===== src/rtl/reg_file_pkg.sv =====
// Shared constants and helpers for the register file.
// Holds the default word width and depth and the byte-lane count helper.
package reg_file_pkg;

   localparam int DEFAULT_WIDTH = 32;
   localparam int DEFAULT_DEPTH = 32;

   // Number of byte lanes (write strobes) in a word of the given width.
   function automatic int byte_count(input int width);
      return width / 8;
   endfunction

endpackage


===== src/rtl/reg_word.sv =====
// One storage word of the register file.
// Synchronous clear wins over load; on load only the strobed byte lanes change.
module reg_word
   import reg_file_pkg::*;
#(
   parameter  int WIDTH = DEFAULT_WIDTH,
   localparam int NB    = byte_count(WIDTH)
)(
   input  logic             clk,
   input  logic             rst,
   input  logic             load,
   input  logic [NB-1:0]    wbe,
   input  logic [WIDTH-1:0] d,
   output logic [WIDTH-1:0] q
);

   // Clear on reset, otherwise update the strobed bytes when loaded.
   always_ff @(posedge clk) begin
      if (rst) begin
         q <= '0;
      end else if (load) begin
         for (int b = 0; b < NB; b++) begin
            if (wbe[b]) begin
               q[8*b +: 8] <= d[8*b +: 8];
            end
         end
      end
   end

endmodule


===== src/rtl/reg_file.sv =====
// Two-read / one-write register file with byte write strobes.
// Reads are combinational. Word 0 can be hardwired to zero (ZERO_REG).
// Optional macro REG_FILE_BYPASS_EN forwards the in-flight write (merged with
// the stored bytes under wbe) to a read port addressing the same word.
module reg_file
   import reg_file_pkg::*;
#(
   parameter  int WIDTH    = DEFAULT_WIDTH,
   parameter  int DEPTH    = DEFAULT_DEPTH,
   parameter  int ZERO_REG = 1,
   localparam int AW       = $clog2(DEPTH),
   localparam int NB       = byte_count(WIDTH)
)(
   input  logic             clk,
   input  logic             rst,
   input  logic             we,
   input  logic [NB-1:0]    wbe,
   input  logic [AW-1:0]    waddr,
   input  logic [WIDTH-1:0] wdata,
   input  logic [AW-1:0]    raddr1,
   input  logic [AW-1:0]    raddr2,
   output logic [WIDTH-1:0] rdata1,
   output logic [WIDTH-1:0] rdata2
);

   logic [WIDTH-1:0] words [DEPTH];

   // Word 0 is a constant when hardwired; every other word is real storage
   // with a one-hot load decoded from the write address.
   for (genvar i = 0; i < DEPTH; i++) begin : g_word
      if (ZERO_REG != 0 && i == 0) begin : g_zero
         assign words[i] = '0;
      end else begin : g_store
         reg_word #(
            .WIDTH (WIDTH)
         ) u_word (
            .clk  (clk),
            .rst  (rst),
            .load (we && (waddr == AW'(i))),
            .wbe  (wbe),
            .d    (wdata),
            .q    (words[i])
         );
      end
   end

`ifdef REG_FILE_BYPASS_EN
   // A write is forwardable only if it will actually commit this edge.
   logic fwd_ok;
   assign fwd_ok = we && !rst && ((ZERO_REG == 0) || (waddr != '0));

   // Read ports: stored word, with strobed bytes of a same-address write overlaid.
   always_comb begin
      rdata1 = words[raddr1];
      rdata2 = words[raddr2];
      if (fwd_ok && (raddr1 == waddr)) begin
         for (int b = 0; b < NB; b++) begin
            if (wbe[b]) rdata1[8*b +: 8] = wdata[8*b +: 8];
         end
      end
      if (fwd_ok && (raddr2 == waddr)) begin
         for (int b = 0; b < NB; b++) begin
            if (wbe[b]) rdata2[8*b +: 8] = wdata[8*b +: 8];
         end
      end
   end
`else
   // Read ports: stored word only; a same-cycle write shows after the edge.
   always_comb begin
      rdata1 = words[raddr1];
      rdata2 = words[raddr2];
   end
`endif

endmodule


===== config.mk =====
export PLATFORM = ihp-sg13g2
export DESIGN_NAME = reg_file
export DESIGN_NICKNAME = d
export VERILOG_FILES = /design/src/rtl/reg_file_pkg.sv /design/src/rtl/reg_word.sv /design/src/rtl/reg_file.sv
export SDC_FILE = /design/constraint.sdc
export NUM_CORES = 2
export LEC_CHECK = 0
export ABC_CLOCK_PERIOD_IN_PS = 5740
export BUFFER_PORTS_ARGS = -buffer_cell sg13g2_buf_2
export CORE_ASPECT_RATIO = 0.8
export CORE_MARGIN = 17
export CORE_UTILIZATION = 55
export CTS_CLUSTER_SIZE = 4
export DETAILED_ROUTE_END_ITERATION = 7
export PLACE_DENSITY = 0.69
export SLEW_MARGIN = 20
export SYNTH_ARGS = -nofsm -noshare
export SYNTH_HDL_FRONTEND = slang
export SYNTH_SLANG_ARGS = --single-unit

===== constraint.sdc =====
create_clock -name clk -period 5.74 [get_ports clk]
set_input_delay 1.722 -clock clk [delete_from_list [all_inputs] [get_ports clk]]
set_output_delay 1.722 -clock clk [all_outputs]
set_load 0.03 [all_outputs]

===== ihp-sg13g2_excerpts/config.mk =====
# From ihp-sg13g2/config.mk (excerpt)
# A value set with ?= is a default, which the design's own settings replace.
export DONT_USE_CELLS += \
sg13g2_lgcp_1 \
sg13g2_sighold \
sg13g2_slgcp_1 \
sg13g2_dfrbp_2
export MIN_ROUTING_LAYER    ?= Metal2
export MAX_ROUTING_LAYER    ?= Metal5

===== ihp-sg13g2_excerpts/tech.lef =====
# From ihp-sg13g2/lef/sg13g2_tech.lef (excerpt)
LAYER Metal1
  TYPE ROUTING ;
  DIRECTION HORIZONTAL ;
  PITCH 0.42 ;
  WIDTH 0.16 ;
END Metal1
LAYER Metal2
  TYPE ROUTING ;
  DIRECTION VERTICAL ;
  PITCH 0.48 ;
  WIDTH 0.20 ;
END Metal2
LAYER Metal3
  TYPE ROUTING ;
  DIRECTION HORIZONTAL ;
  PITCH 0.42 ;
  WIDTH 0.20 ;
END Metal3
LAYER Metal4
  TYPE ROUTING ;
  DIRECTION VERTICAL ;
  PITCH 0.48 ;
  WIDTH 0.20 ;
END Metal4
LAYER Metal5
  TYPE ROUTING ;
  DIRECTION HORIZONTAL ;
  PITCH 0.42 ;
  WIDTH 0.20 ;
END Metal5
# From ihp-sg13g2/lef/sg13g2_stdcell.lef (excerpt)
SITE CoreSite
  CLASS CORE ;
  SIZE 0.48 BY 3.78 ;
END CoreSite

===== ihp-sg13g2_excerpts/setRC.tcl =====
# From ihp-sg13g2/setRC.tcl (excerpt)
# Resistance in kohm and capacitance in pF, per um of wire. Final timing uses extracted values instead.
set_layer_rc -layer Metal2 -resistance 2.53519E-03 -capacitance 1.69121E-04
set_layer_rc -layer Metal3 -resistance 1.54329E-03 -capacitance 1.82832E-04
set_layer_rc -layer Metal4 -resistance 6.31424E-04 -capacitance 1.66454E-04
set_layer_rc -layer Metal5 -resistance 6.84051E-04 -capacitance 8.57431E-05
set_wire_rc -signal -resistance 2.07259E-03 -capacitance 1.73072E-04
set_wire_rc -clock -resistance 2.48603E-03 -capacitance 1.44812E-04

===== ihp-sg13g2_excerpts/cells.lib =====
/* Excerpt of the cell library that the flow read, with its values unchanged. It holds, for a
   selection of cell families, the type with the most total area after synthesis. Some cells of the
   worst setup path after layout are included. Some of that path's arcs have their delay table, in
   full. Further tables are examples, with their first few index points only. Other cells,
   attributes and tables are omitted. */
/* ihp-sg13g2/lib/sg13g2_stdcell_typ_1p20V_25C.lib */
library (sg13g2_stdcell_typ_1p20V_25C) {
  delay_model : table_lookup;
  capacitive_load_unit (1,pf);
  leakage_power_unit : "1pW";
  time_unit : "1ns";
  voltage_unit : "1V";
  input_threshold_pct_fall : 50;
  input_threshold_pct_rise : 50;
  nom_temperature : 25;
  nom_voltage : 1.2;
  output_threshold_pct_fall : 50;
  output_threshold_pct_rise : 50;
  slew_lower_threshold_pct_fall : 20;
  slew_lower_threshold_pct_rise : 20;
  slew_upper_threshold_pct_fall : 80;
  slew_upper_threshold_pct_rise : 80;
  operating_conditions (sg13g2_stdcell_typ_1p20V_25C) {
    process : 1;
    temperature : 25;
    voltage : 1.2;
  }
  power_lut_template (POWER_7x7ds1) {
    variable_1 : input_transition_time;
    variable_2 : total_output_net_capacitance;
  }
  lu_table_template (TIMING_DELAY_7x7ds1) {
    variable_1 : input_net_transition;
    variable_2 : total_output_net_capacitance;
  }
  power_lut_template (passive_POWER_7x1ds1) {
    variable_1 : input_transition_time;
  }
  cell (sg13g2_buf_2) {
    area : 9.072;
    pin (X) {
      direction : "output";
      function : "A";
      timing () {
        related_pin : "A";
        timing_sense : positive_unate;
        timing_type : combinational;
        cell_rise (TIMING_DELAY_7x7ds1) {
          index_1 ("0.0186, 0.0966, 0.174, 0.3294, 0.6408, 1.263, 2.5074");
          index_2 ("0.001, 0.0468, 0.078, 0.1296, 0.216, 0.36, 0.6");
          values ( \
            "0.0560683, 0.126202, 0.169967, 0.241918, 0.362315, 0.562233, 0.895548", \
            "0.0935084, 0.164723, 0.20844, 0.280341, 0.400506, 0.601202, 0.934418", \
            "0.117733, 0.190429, 0.234213, 0.306203, 0.42641, 0.626761, 0.960431", \
            "0.152792, 0.229717, 0.272788, 0.344359, 0.46425, 0.664215, 0.997503", \
            "0.200937, 0.287749, 0.330368, 0.401223, 0.520785, 0.719891, 1.05289", \
            "0.26609, 0.368462, 0.411913, 0.48229, 0.601108, 0.800279, 1.13212", \
            "0.354724, 0.48041, 0.528316, 0.600564, 0.719995, 0.917843, 1.24889" \
          );
        }
      }
    }
    pin (A) {
      direction : "input";
      capacitance : 0.00261926;
    }
  }
  cell (sg13g2_dfrbpq_1) {
    area : 48.9888;
    cell_leakage_power : 510.516;
    pin (Q) {
      direction : "output";
      function : "IQ";
    }
    pin (CLK) {
      direction : "input";
      capacitance : 0.00276968;
      internal_power () {
        rise_power (passive_POWER_7x1ds1) {
          index_1 ("0.0186, 0.0966, 0.174");
          values ( \
            "0.0110468, 0.0106605, 0.0106869" \
          );
        }
      }
    }
    pin (D) {
      direction : "input";
      capacitance : 0.00141962;
    }
    pin (RESET_B) {
      direction : "input";
      capacitance : 0.00508666;
    }
    ff (IQ,IQN) {
      clear : "RESET_B'";
      clocked_on : "CLK";
      next_state : "D";
    }
  }
  cell (sg13g2_mux4_1) {
    area : 38.1024;
    cell_leakage_power : 464.975;
    pin (X) {
      direction : "output";
      function : "(A0*(!S0*!S1))+(A1*(S0*!S1))+(A2*(!S0*S1))+(A3*(S0*S1))";
      internal_power () {
        related_pin : "S1";
        rise_power (POWER_7x7ds1) {
          index_1 ("0.0186, 0.0966, 0.174");
          index_2 ("0.001, 0.0234");
          values ( \
            "0.00743647, 0.00773567", \
            "0.00772987, 0.00809227", \
            "0.00800182, 0.00827592" \
          );
        }
      }
    }
    pin (A0) {
      direction : "input";
      capacitance : 0.0027824;
    }
    pin (A1) {
      direction : "input";
      capacitance : 0.00275974;
    }
    pin (A2) {
      direction : "input";
      capacitance : 0.00278105;
    }
    pin (A3) {
      direction : "input";
      capacitance : 0.00284281;
    }
    pin (S0) {
      direction : "input";
      capacitance : 0.00824878;
    }
    pin (S1) {
      direction : "input";
      capacitance : 0.00501805;
    }
  }
  cell (sg13g2_nand2_1) {
    area : 7.2576;
    cell_leakage_power : 81.2456;
    pin (Y) {
      direction : "output";
      function : "!(A*B)";
    }
    pin (A) {
      direction : "input";
      capacitance : 0.00288593;
    }
    pin (B) {
      direction : "input";
      capacitance : 0.00297812;
    }
  }
  cell (sg13g2_nor2_1) {
    area : 7.2576;
    pin (Y) {
      direction : "output";
      function : "!(A+B)";
      timing () {
        related_pin : "B";
        timing_sense : negative_unate;
        timing_type : combinational;
        cell_rise (TIMING_DELAY_7x7ds1) {
          index_1 ("0.0186, 0.0966, 0.174, 0.3294, 0.6408, 1.263, 2.5074");
          index_2 ("0.001, 0.0234, 0.039, 0.0648, 0.108, 0.18, 0.3");
          values ( \
            "0.0354437, 0.167884, 0.257977, 0.406183, 0.654438, 1.06774, 1.75696", \
            "0.0583183, 0.203188, 0.293381, 0.442158, 0.690831, 1.10461, 1.79402", \
            "0.0706742, 0.236449, 0.327929, 0.476635, 0.725244, 1.14, 1.82824", \
            "0.0875366, 0.294866, 0.395804, 0.54924, 0.798443, 1.21217, 1.90141", \
            "0.110238, 0.382659, 0.507416, 0.682432, 0.944948, 1.36212, 2.05097", \
            "0.139966, 0.503209, 0.664244, 0.885028, 1.19355, 1.64636, 2.34522", \
            "0.178398, 0.659607, 0.878351, 1.16965, 1.5666, 2.11326, 2.89652" \
          );
        }
      }
    }
    pin (A) {
      direction : "input";
      capacitance : 0.00304068;
    }
    pin (B) {
      direction : "input";
      capacitance : 0.00291906;
    }
  }
}

==> Word-level counts from Yosys, hierarchy flattened <==
Index checks and enable logic that the tools add are counted.
{ "op_classes": {"eq_ne": 31, "n_lt_le_gt_ge": 2, "reduce_logical": 155, "n_bitwise": 2, "muxes": 6} }
{ "op_table": {"columns": ["op", "n"], "rows": [
  ["$bmux 32 s5", 2],
  ["$reduce_and 2->1", 124],
  ["$mux 32", 4],
  ["$eq 5x5->1 const B", 16],
  ["$eq 5x4->1 const B", 8],
  ["$logic_and 1x1->1", 31],
  ["$eq 5x3->1 const B", 4],
  ["$ge 6x6->1 const B", 2],
  ["$not 5->6", 2],
  ["$eq 5x2->1 const B", 2],
  ["$eq 5x1->1 const B", 1]
]} }
{ "totals": {"inputBits": 54, "output_inout_bits": 64, "reg_bits": 992} }

==> Logic depth before layout (Yosys ltp) <==
{ "depth": {"depth_word": 4, "depth_mapped": 9, "mapped_depth_nobuf": 5} }

==> Cells and area by module <==
Synthesis repeated with hierarchy kept, for this count alone.
{ "hier_totals": {"hier_cells": 5902, "area_unflattened_um2": 124655.9} }
{ "by_module_without_submodules": {"columns": ["mod", "cells_each", "area_each_um2", "n_inst"], "rows": [
  ["reg_word", 144, 3055.4, 31],
  ["reg_file", 1438, 29937.0, 1]
]} }

==> Least setup slack after synthesis <==
No wires, ideal clock.
{ "synth_path": {"kind": "input-to-output", "startpoint": "input raddr2[0]", "endpoint": "output rdata2[26]", "n_path_buf": 4, "path_stages": 8, "t_arrival_ns": 2.718, "path_slack_ns": 1.300, "required_ns": 4.018, "path_cell_list": "buf_8 > buf_16 > buf_16 > buf_16 > mux4_1 > a22oi_1 > nand2b_1 > nand4_1"} }
{ "synth_via": {"elab_chain_cells": 4} }
{ "synth_rtl": {"columns": ["item", "line_no", "source"], "rows": [
  ["start, declared", "reg_file.sv:21", "input logic [AW-1:0] raddr2,"],
  ["$not 5->6 (implied by the code)", "reg_file.sv:71", "rdata2 = words[raddr2];"],
  ["$bmux 32 s5", "reg_file.sv:71", null],
  ["$mux 32 (implied by the code) (2 in series)", "reg_file.sv:71", null],
  ["end, declared", "reg_file.sv:23", "output logic [WIDTH-1:0] rdata2"]
]} }
No other way between the ends. The select of a mux whose other input is x is not followed.

==> Worst setup path after layout <==
{ "layout_path": {"startpoint": "input raddr1[4]", "endpoint": "output rdata1[29]"} }
{ "layout_via": {"elab_chain_cells": 4} }
{ "layout_rtl": {"columns": ["item", "line_no", "source"], "rows": [
  ["start, declared", "reg_file.sv:20", "input logic [AW-1:0] raddr1,"],
  ["$not 5->6 (implied by the code)", "reg_file.sv:70", "rdata1 = words[raddr1];"],
  ["$bmux 32 s5", "reg_file.sv:70", null],
  ["$mux 32 (implied by the code) (2 in series)", "reg_file.sv:70", null],
  ["end, declared", "reg_file.sv:22", "output logic [WIDTH-1:0] rdata1,"]
]} }
No other way between the ends. The select of a mux whose other input is x is not followed.

==> Cells and area after synthesis, for the excerpt's cell types <==
{ "synth_cell_usage": {"columns": ["cell_type", "n", "area_um2"], "rows": [
  ["dfrbpq_1", 992, 48596.9],
  ["mux4_1", 409, 15583.9],
  ["nand2_1", 2036, 14776.5],
  ["buf_2", 98, 889.1],
  ["nor2_1", 108, 783.8],
  ["other types (31)", 2673, 33379.9],
  ["total", 6316, 114010.1]
]} }

==> Worst setup path after layout, arc by arc <==
Loads are pin plus wire capacitance. Wire resistance can move a delay away from a plain table lookup.
{ "layout_path_start": {"kind": "input-to-output", "input_arrival_ns": 1.7220} }
{ "layout_path_arcs": {"columns": ["cell_type", "pins", "edge_in_out", "input_wire_delay_ns", "input_slew_ns", "fanout", "output_load_pF", "cell_delay_ns"], "rows": [
  ["buf_2", "A to X", "rise to rise", 0.0001, 0.0002, 8, 0.1111, 0.2027],
  ["inv_1", "A to Y", "rise to fall", 0.0080, 0.2318, 5, 0.0955, 0.3604],
  ["nor2_1", "B to Y", "fall to rise", 0.0021, 0.3172, 4, 0.0540, 0.4778],
  ["buf_1", "A to X", "rise to rise", 0.0002, 0.4702, 3, 0.0995, 0.4311],
  ["a22oi_1", "A1 to Y", "rise to fall", 0.0067, 0.4080, 1, 0.0457, 0.4157],
  ["nand2_1", "A to Y", "fall to rise", 0.0026, 0.3430, 1, 0.0213, 0.2043],
  ["buf_2", "A to X", "rise to rise", 0.0010, 0.1748, 1, 0.0322, 0.1672]
]} }
{ "layout_capture": {"t_arrival_ns": 4.0021, "required_ns": 4.0180, "path_slack_ns": 0.0159} }

==> results by group <==
STA
  – Share of the clock period used by the worst path: around 100%
  – Worst Tran Pin Value: 1.17 ns
  – RSZ-0062 raised after global routing: false
  – Relative max-transition margin: 53.3%
  – Final critical delay including setup and external delays: 5.72 ns
  – F_max: approximately 170 MHz
  – Total Negative Setup Slacks: 0 ns
  – Max-slew violation count: 0
  – Number of failing hold endpoints at the final stage: 0
  – Clock skew after layout: 0 ns
  – Worst setup slack after layout: 0.0159 ns
  – Count of endpoints failing setup in the final report: 0
  – Pins over their fanout limit: 1

Setup path
  – Series of cell instances along the critical path: buf_2 -> inv_1 -> nor2_1 -> buf_1 -> a22oi_1 -> nand2_1 -> buf_2
  – Worst path bufs/invs: 4
  – Depth of the critical timing path with buffers and inverters included: 7
  – Critical R2R Capture: g_word[12].g_store.u_word.q[13]
  – Max incr delay on CP: 0.48 ns
  – Worst setup path end: rdata1[29]
  – Endpoint kind of the worst setup timing path: output port
  – Kind of cell adding the most delay to the critical path: buffers and inverters
  – R2r startpoint: g_word[12].g_store.u_word.q[13]
  – Reg2Reg Setup Slack: 5.18 ns
  – Crit-path slowest cell: sg13g2_nor2_1
  – Required time at the worst-slack endpoint: 4.02 ns
  – Maximum fanout encountered on the critical timing path: 8
  – Type of the worst setup path: in -> out
  – Worst reg-to-reg path cell count: 2
  – Critical Path Start: raddr1[4]
  – Arrival time worst endpoint: around 4.0 ns
  – Type of element launching the critical path: primary input
  – Most frequent cell on the critical path: sg13g2_buf_2

Die
  – Top-level port count: 118
  – Core area: roughly 210,000 sq um
  – Area of the die: 240,000 sq um
  – Y dimension of the die: 441 microns
  – Starting density of the core: 55.5%
  – TAP cells: 0
  – Die outline width: 543 microns
  – Standard-cell rows: 107

Yosys
  – Post-synthesis instance total: 6,316
  – Average cell area after synthesis: roughly 18 sq um
  – Synth cell types: 36
  – Sequential cell area fraction in the yosys report: 42.6%
  – Commonest register cell after synthesis: sg13g2_dfrbpq_1
  – Commonest cells in the synthesized netlist: sg13g2_nand2_1, sg13g2_dfrbpq_1, sg13g2_a21oi_1, sg13g2_mux4_1, sg13g2_mux2_1
  – Library cell with the highest instance count after synthesis: sg13g2_nand2_1
  – Leading area contributor after synthesis: sg13g2_dfrbpq_1
  – Portion of synthesized cell area occupied by the leading cell type: 42.6%
  – Warning count from the yosys run: 1
  – Cell area after synthesis: 114,000 sq um
  – Ranking of synthesized cells by area: sg13g2_dfrbpq_1, sg13g2_mux4_1, sg13g2_nand2_1
  – Number of flip-flops and latches in the synthesized netlist: 992

Clock network
  – Post-CTS repair timing setup buffer count: 0
  – Number of sinks driven by the clock tree: 992
  – CTS Root Buffer Type: sg13g2_buf_16
  – Cts bufs inserted: 329
  – Buffers from clock root to sink, at most: 4
  – CTS tree: done
  – Clock latency reported for the late side of the worst-skew pair: approximately 0.43 ns
  – Number of gates resized after CTS: 0
  – Cts-stage hold buffer count: 0
  – Number of H-tree levels: 6
  – Clock transition time at the flip-flop clock pins of the worst setup and hold paths: roughly 0.02 ns

Hold path
  – Type of the worst min-delay path: reg -> reg
  – Cells on Worst Hold Path: 2

Pwr
  – Sequential share of power: between 40% and 50%
  – Total internal power: roughly 18 mW
  – Power density over cell area: around 170 nW/um^2
  – Leak: 5580 nW
  – Net switching fraction of the power: 17.2%
  – Clock share of power: 52.4%
  – Overall power: ~22 mW
  – Combinational group share of total power: 5.2%
  – Peak supply drop: 16.2 mV
  – Net switching component of the power: between 3 and 4 mW

Layout
  – Final core utilization: 63.5%
  – Area grow syn2layout: 14.4%
  – Largest register FFs: 992
  – Proportion of layout cells with a drive suffix above 1: roughly 9%
  – Biggest register: g_word.g_store.u_word.q
  – Largest regs: g_word.g_store.u_word.q: 992 flops
  – Final #Nets: 7,725

Global route
  – Via count of the first global-routing pass: a little over 50,000
  – Wire length of the first global-routing pass: 443,000 microns
  – Gr ovfl total: 0
  – Initial antenna violation count: 3
  – Overall routing resource usage: 16.4%
  – Maximum number of pins on one net before global-route repair: 17

Placed design
  – Half-perimeter wire length after detailed placement: 239,000 microns
  – Final estimated routing congestion in global placement: 0.554
  – Worst slack after detailed placement: between 0.1 and 0.15 ns
  – Port Buf Inserts: 117

Route
  – Routed WL per cell: 40.7 microns
  – Count of TritonRoute iterations in the first routing pass: 5
  – Total via count in the routed design: 53,143
  – Via-per-instance ratio: a little under 7
  – Final routed DRC violation total: 0
  – Number of antenna-violating nets in the routed design: 0
  – Total Routed Length: approximately 310,000 microns
  – 1st-iter DRT viols: between 4,000 and 5,000

Status
  – Violated checks: max-fanout violations
  – Result of the run: finished, violations left

Flow run
  – Max-cap violations: 0
## layout by cell type, fill, tap and decap left out, types with 19 or more instances in the layout
master              n
sg13g2_nand2_1   2036
sg13g2_dfrbpq_1   992
sg13g2_tiehi      992
sg13g2_a21oi_1    989
sg13g2_buf_1      619
sg13g2_mux4_1     409
sg13g2_buf_16     337
sg13g2_mux2_1     290
sg13g2_buf_2      175
sg13g2_nand3_1    132
sg13g2_nor2_1     108
sg13g2_a22oi_1     85
sg13g2_o21ai_1     84
sg13g2_and2_1      64
sg13g2_a221oi_1    58
sg13g2_and2_2      56
sg13g2_a21oi_2     39
sg13g2_nand2b_1    36
sg13g2_nor4_1      27
sg13g2_nor3_2      20
sg13g2_nor2b_1     19
sg13g2_nand2_2     19
## per-layer routing
layer	vias up	routed length, microns	global-route usage [%]
Metal4	125	24900	1.69
Metal3	2793	149000	28.3
Metal1	24762	-	-
Metal5	-	2470	0.369
Metal2	25463	137000	35.7
## layout make-up
class	count	area, sq um
Antenna cell	2	10.9
Clock buffer	337	15300
Fill cell	9785	75100
Multi-Input combinational cell	4517	52800
Timing Repair Buffer	819	6510
Inverter	20	112
Sequential cell	992	48600
Tie cell	992	7200
## power by group through the flow
stage | registers [mW] | clock network [mW] | logic [mW]
2_1_floorplan | 9.49 | 0 | 0.911
3_3_place_gp | 9.49 | 0 | 1.10
3_5_place_dp | 9.49 | 0 | 1.10
4_1_cts | 9.43 | 11.6 | 1.11
5_1_grt | 9.43 | 11.9 | 1.20
6_report | 9.43 | 11.7 | 1.15
## cell families (layout without fill, tap and decap cells)
group / after synthesis / in the layout / synth area share, %
and+or+nand+nor: 2561 / 2561 / 17.4
AOI/OAI and AO/OA: 1257 / 1257 / 10.6
other: 1 / 994 / 0.00637
DFF: 992 / 992 / 42.6
muxes: 699 / 699 / 18.3
buffers and inverters: 806 / 1176 / 11.1
## tightest hold or removal path, stage by stage (launching register included)
cell	delay, ns
sg13g2_dfrbpq_1	0.18
sg13g2_nand2_1	0.04
sg13g2_a21oi_1	0.05
## how the worst min path moves through the flow
stage | startpoint | end | slack, ns
2_1_floorplan | g_word[27].g_store.u_word.q[29] | g_word[27].g_store.u_word.q[29] | 0.29
3_3_place_gp | g_word[1].g_store.u_word.q[18] | g_word[1].g_store.u_word.q[18] | 0.30
3_5_place_dp | g_word[28].g_store.u_word.q[14] | g_word[28].g_store.u_word.q[14] | 0.30
4_1_cts | g_word[7].g_store.u_word.q[4] | g_word[7].g_store.u_word.q[4] | 0.31
5_1_grt | g_word[3].g_store.u_word.q[27] | g_word[3].g_store.u_word.q[27] | 0.32
6_report | g_word[29].g_store.u_word.q[6] | g_word[29].g_store.u_word.q[6] | 0.31
## through the flow
step	instances	instance area, sq um	hold slack [ns]
floorplan	7307	121000	0.285
global placement	7340	115000	0.297
detailed placement	7340	115000	0.302
CTS	7677	130000	0.308
global route	7679	130000	0.322
finish	7679	130000	0.306
Power figures use the tool's default switching activity.
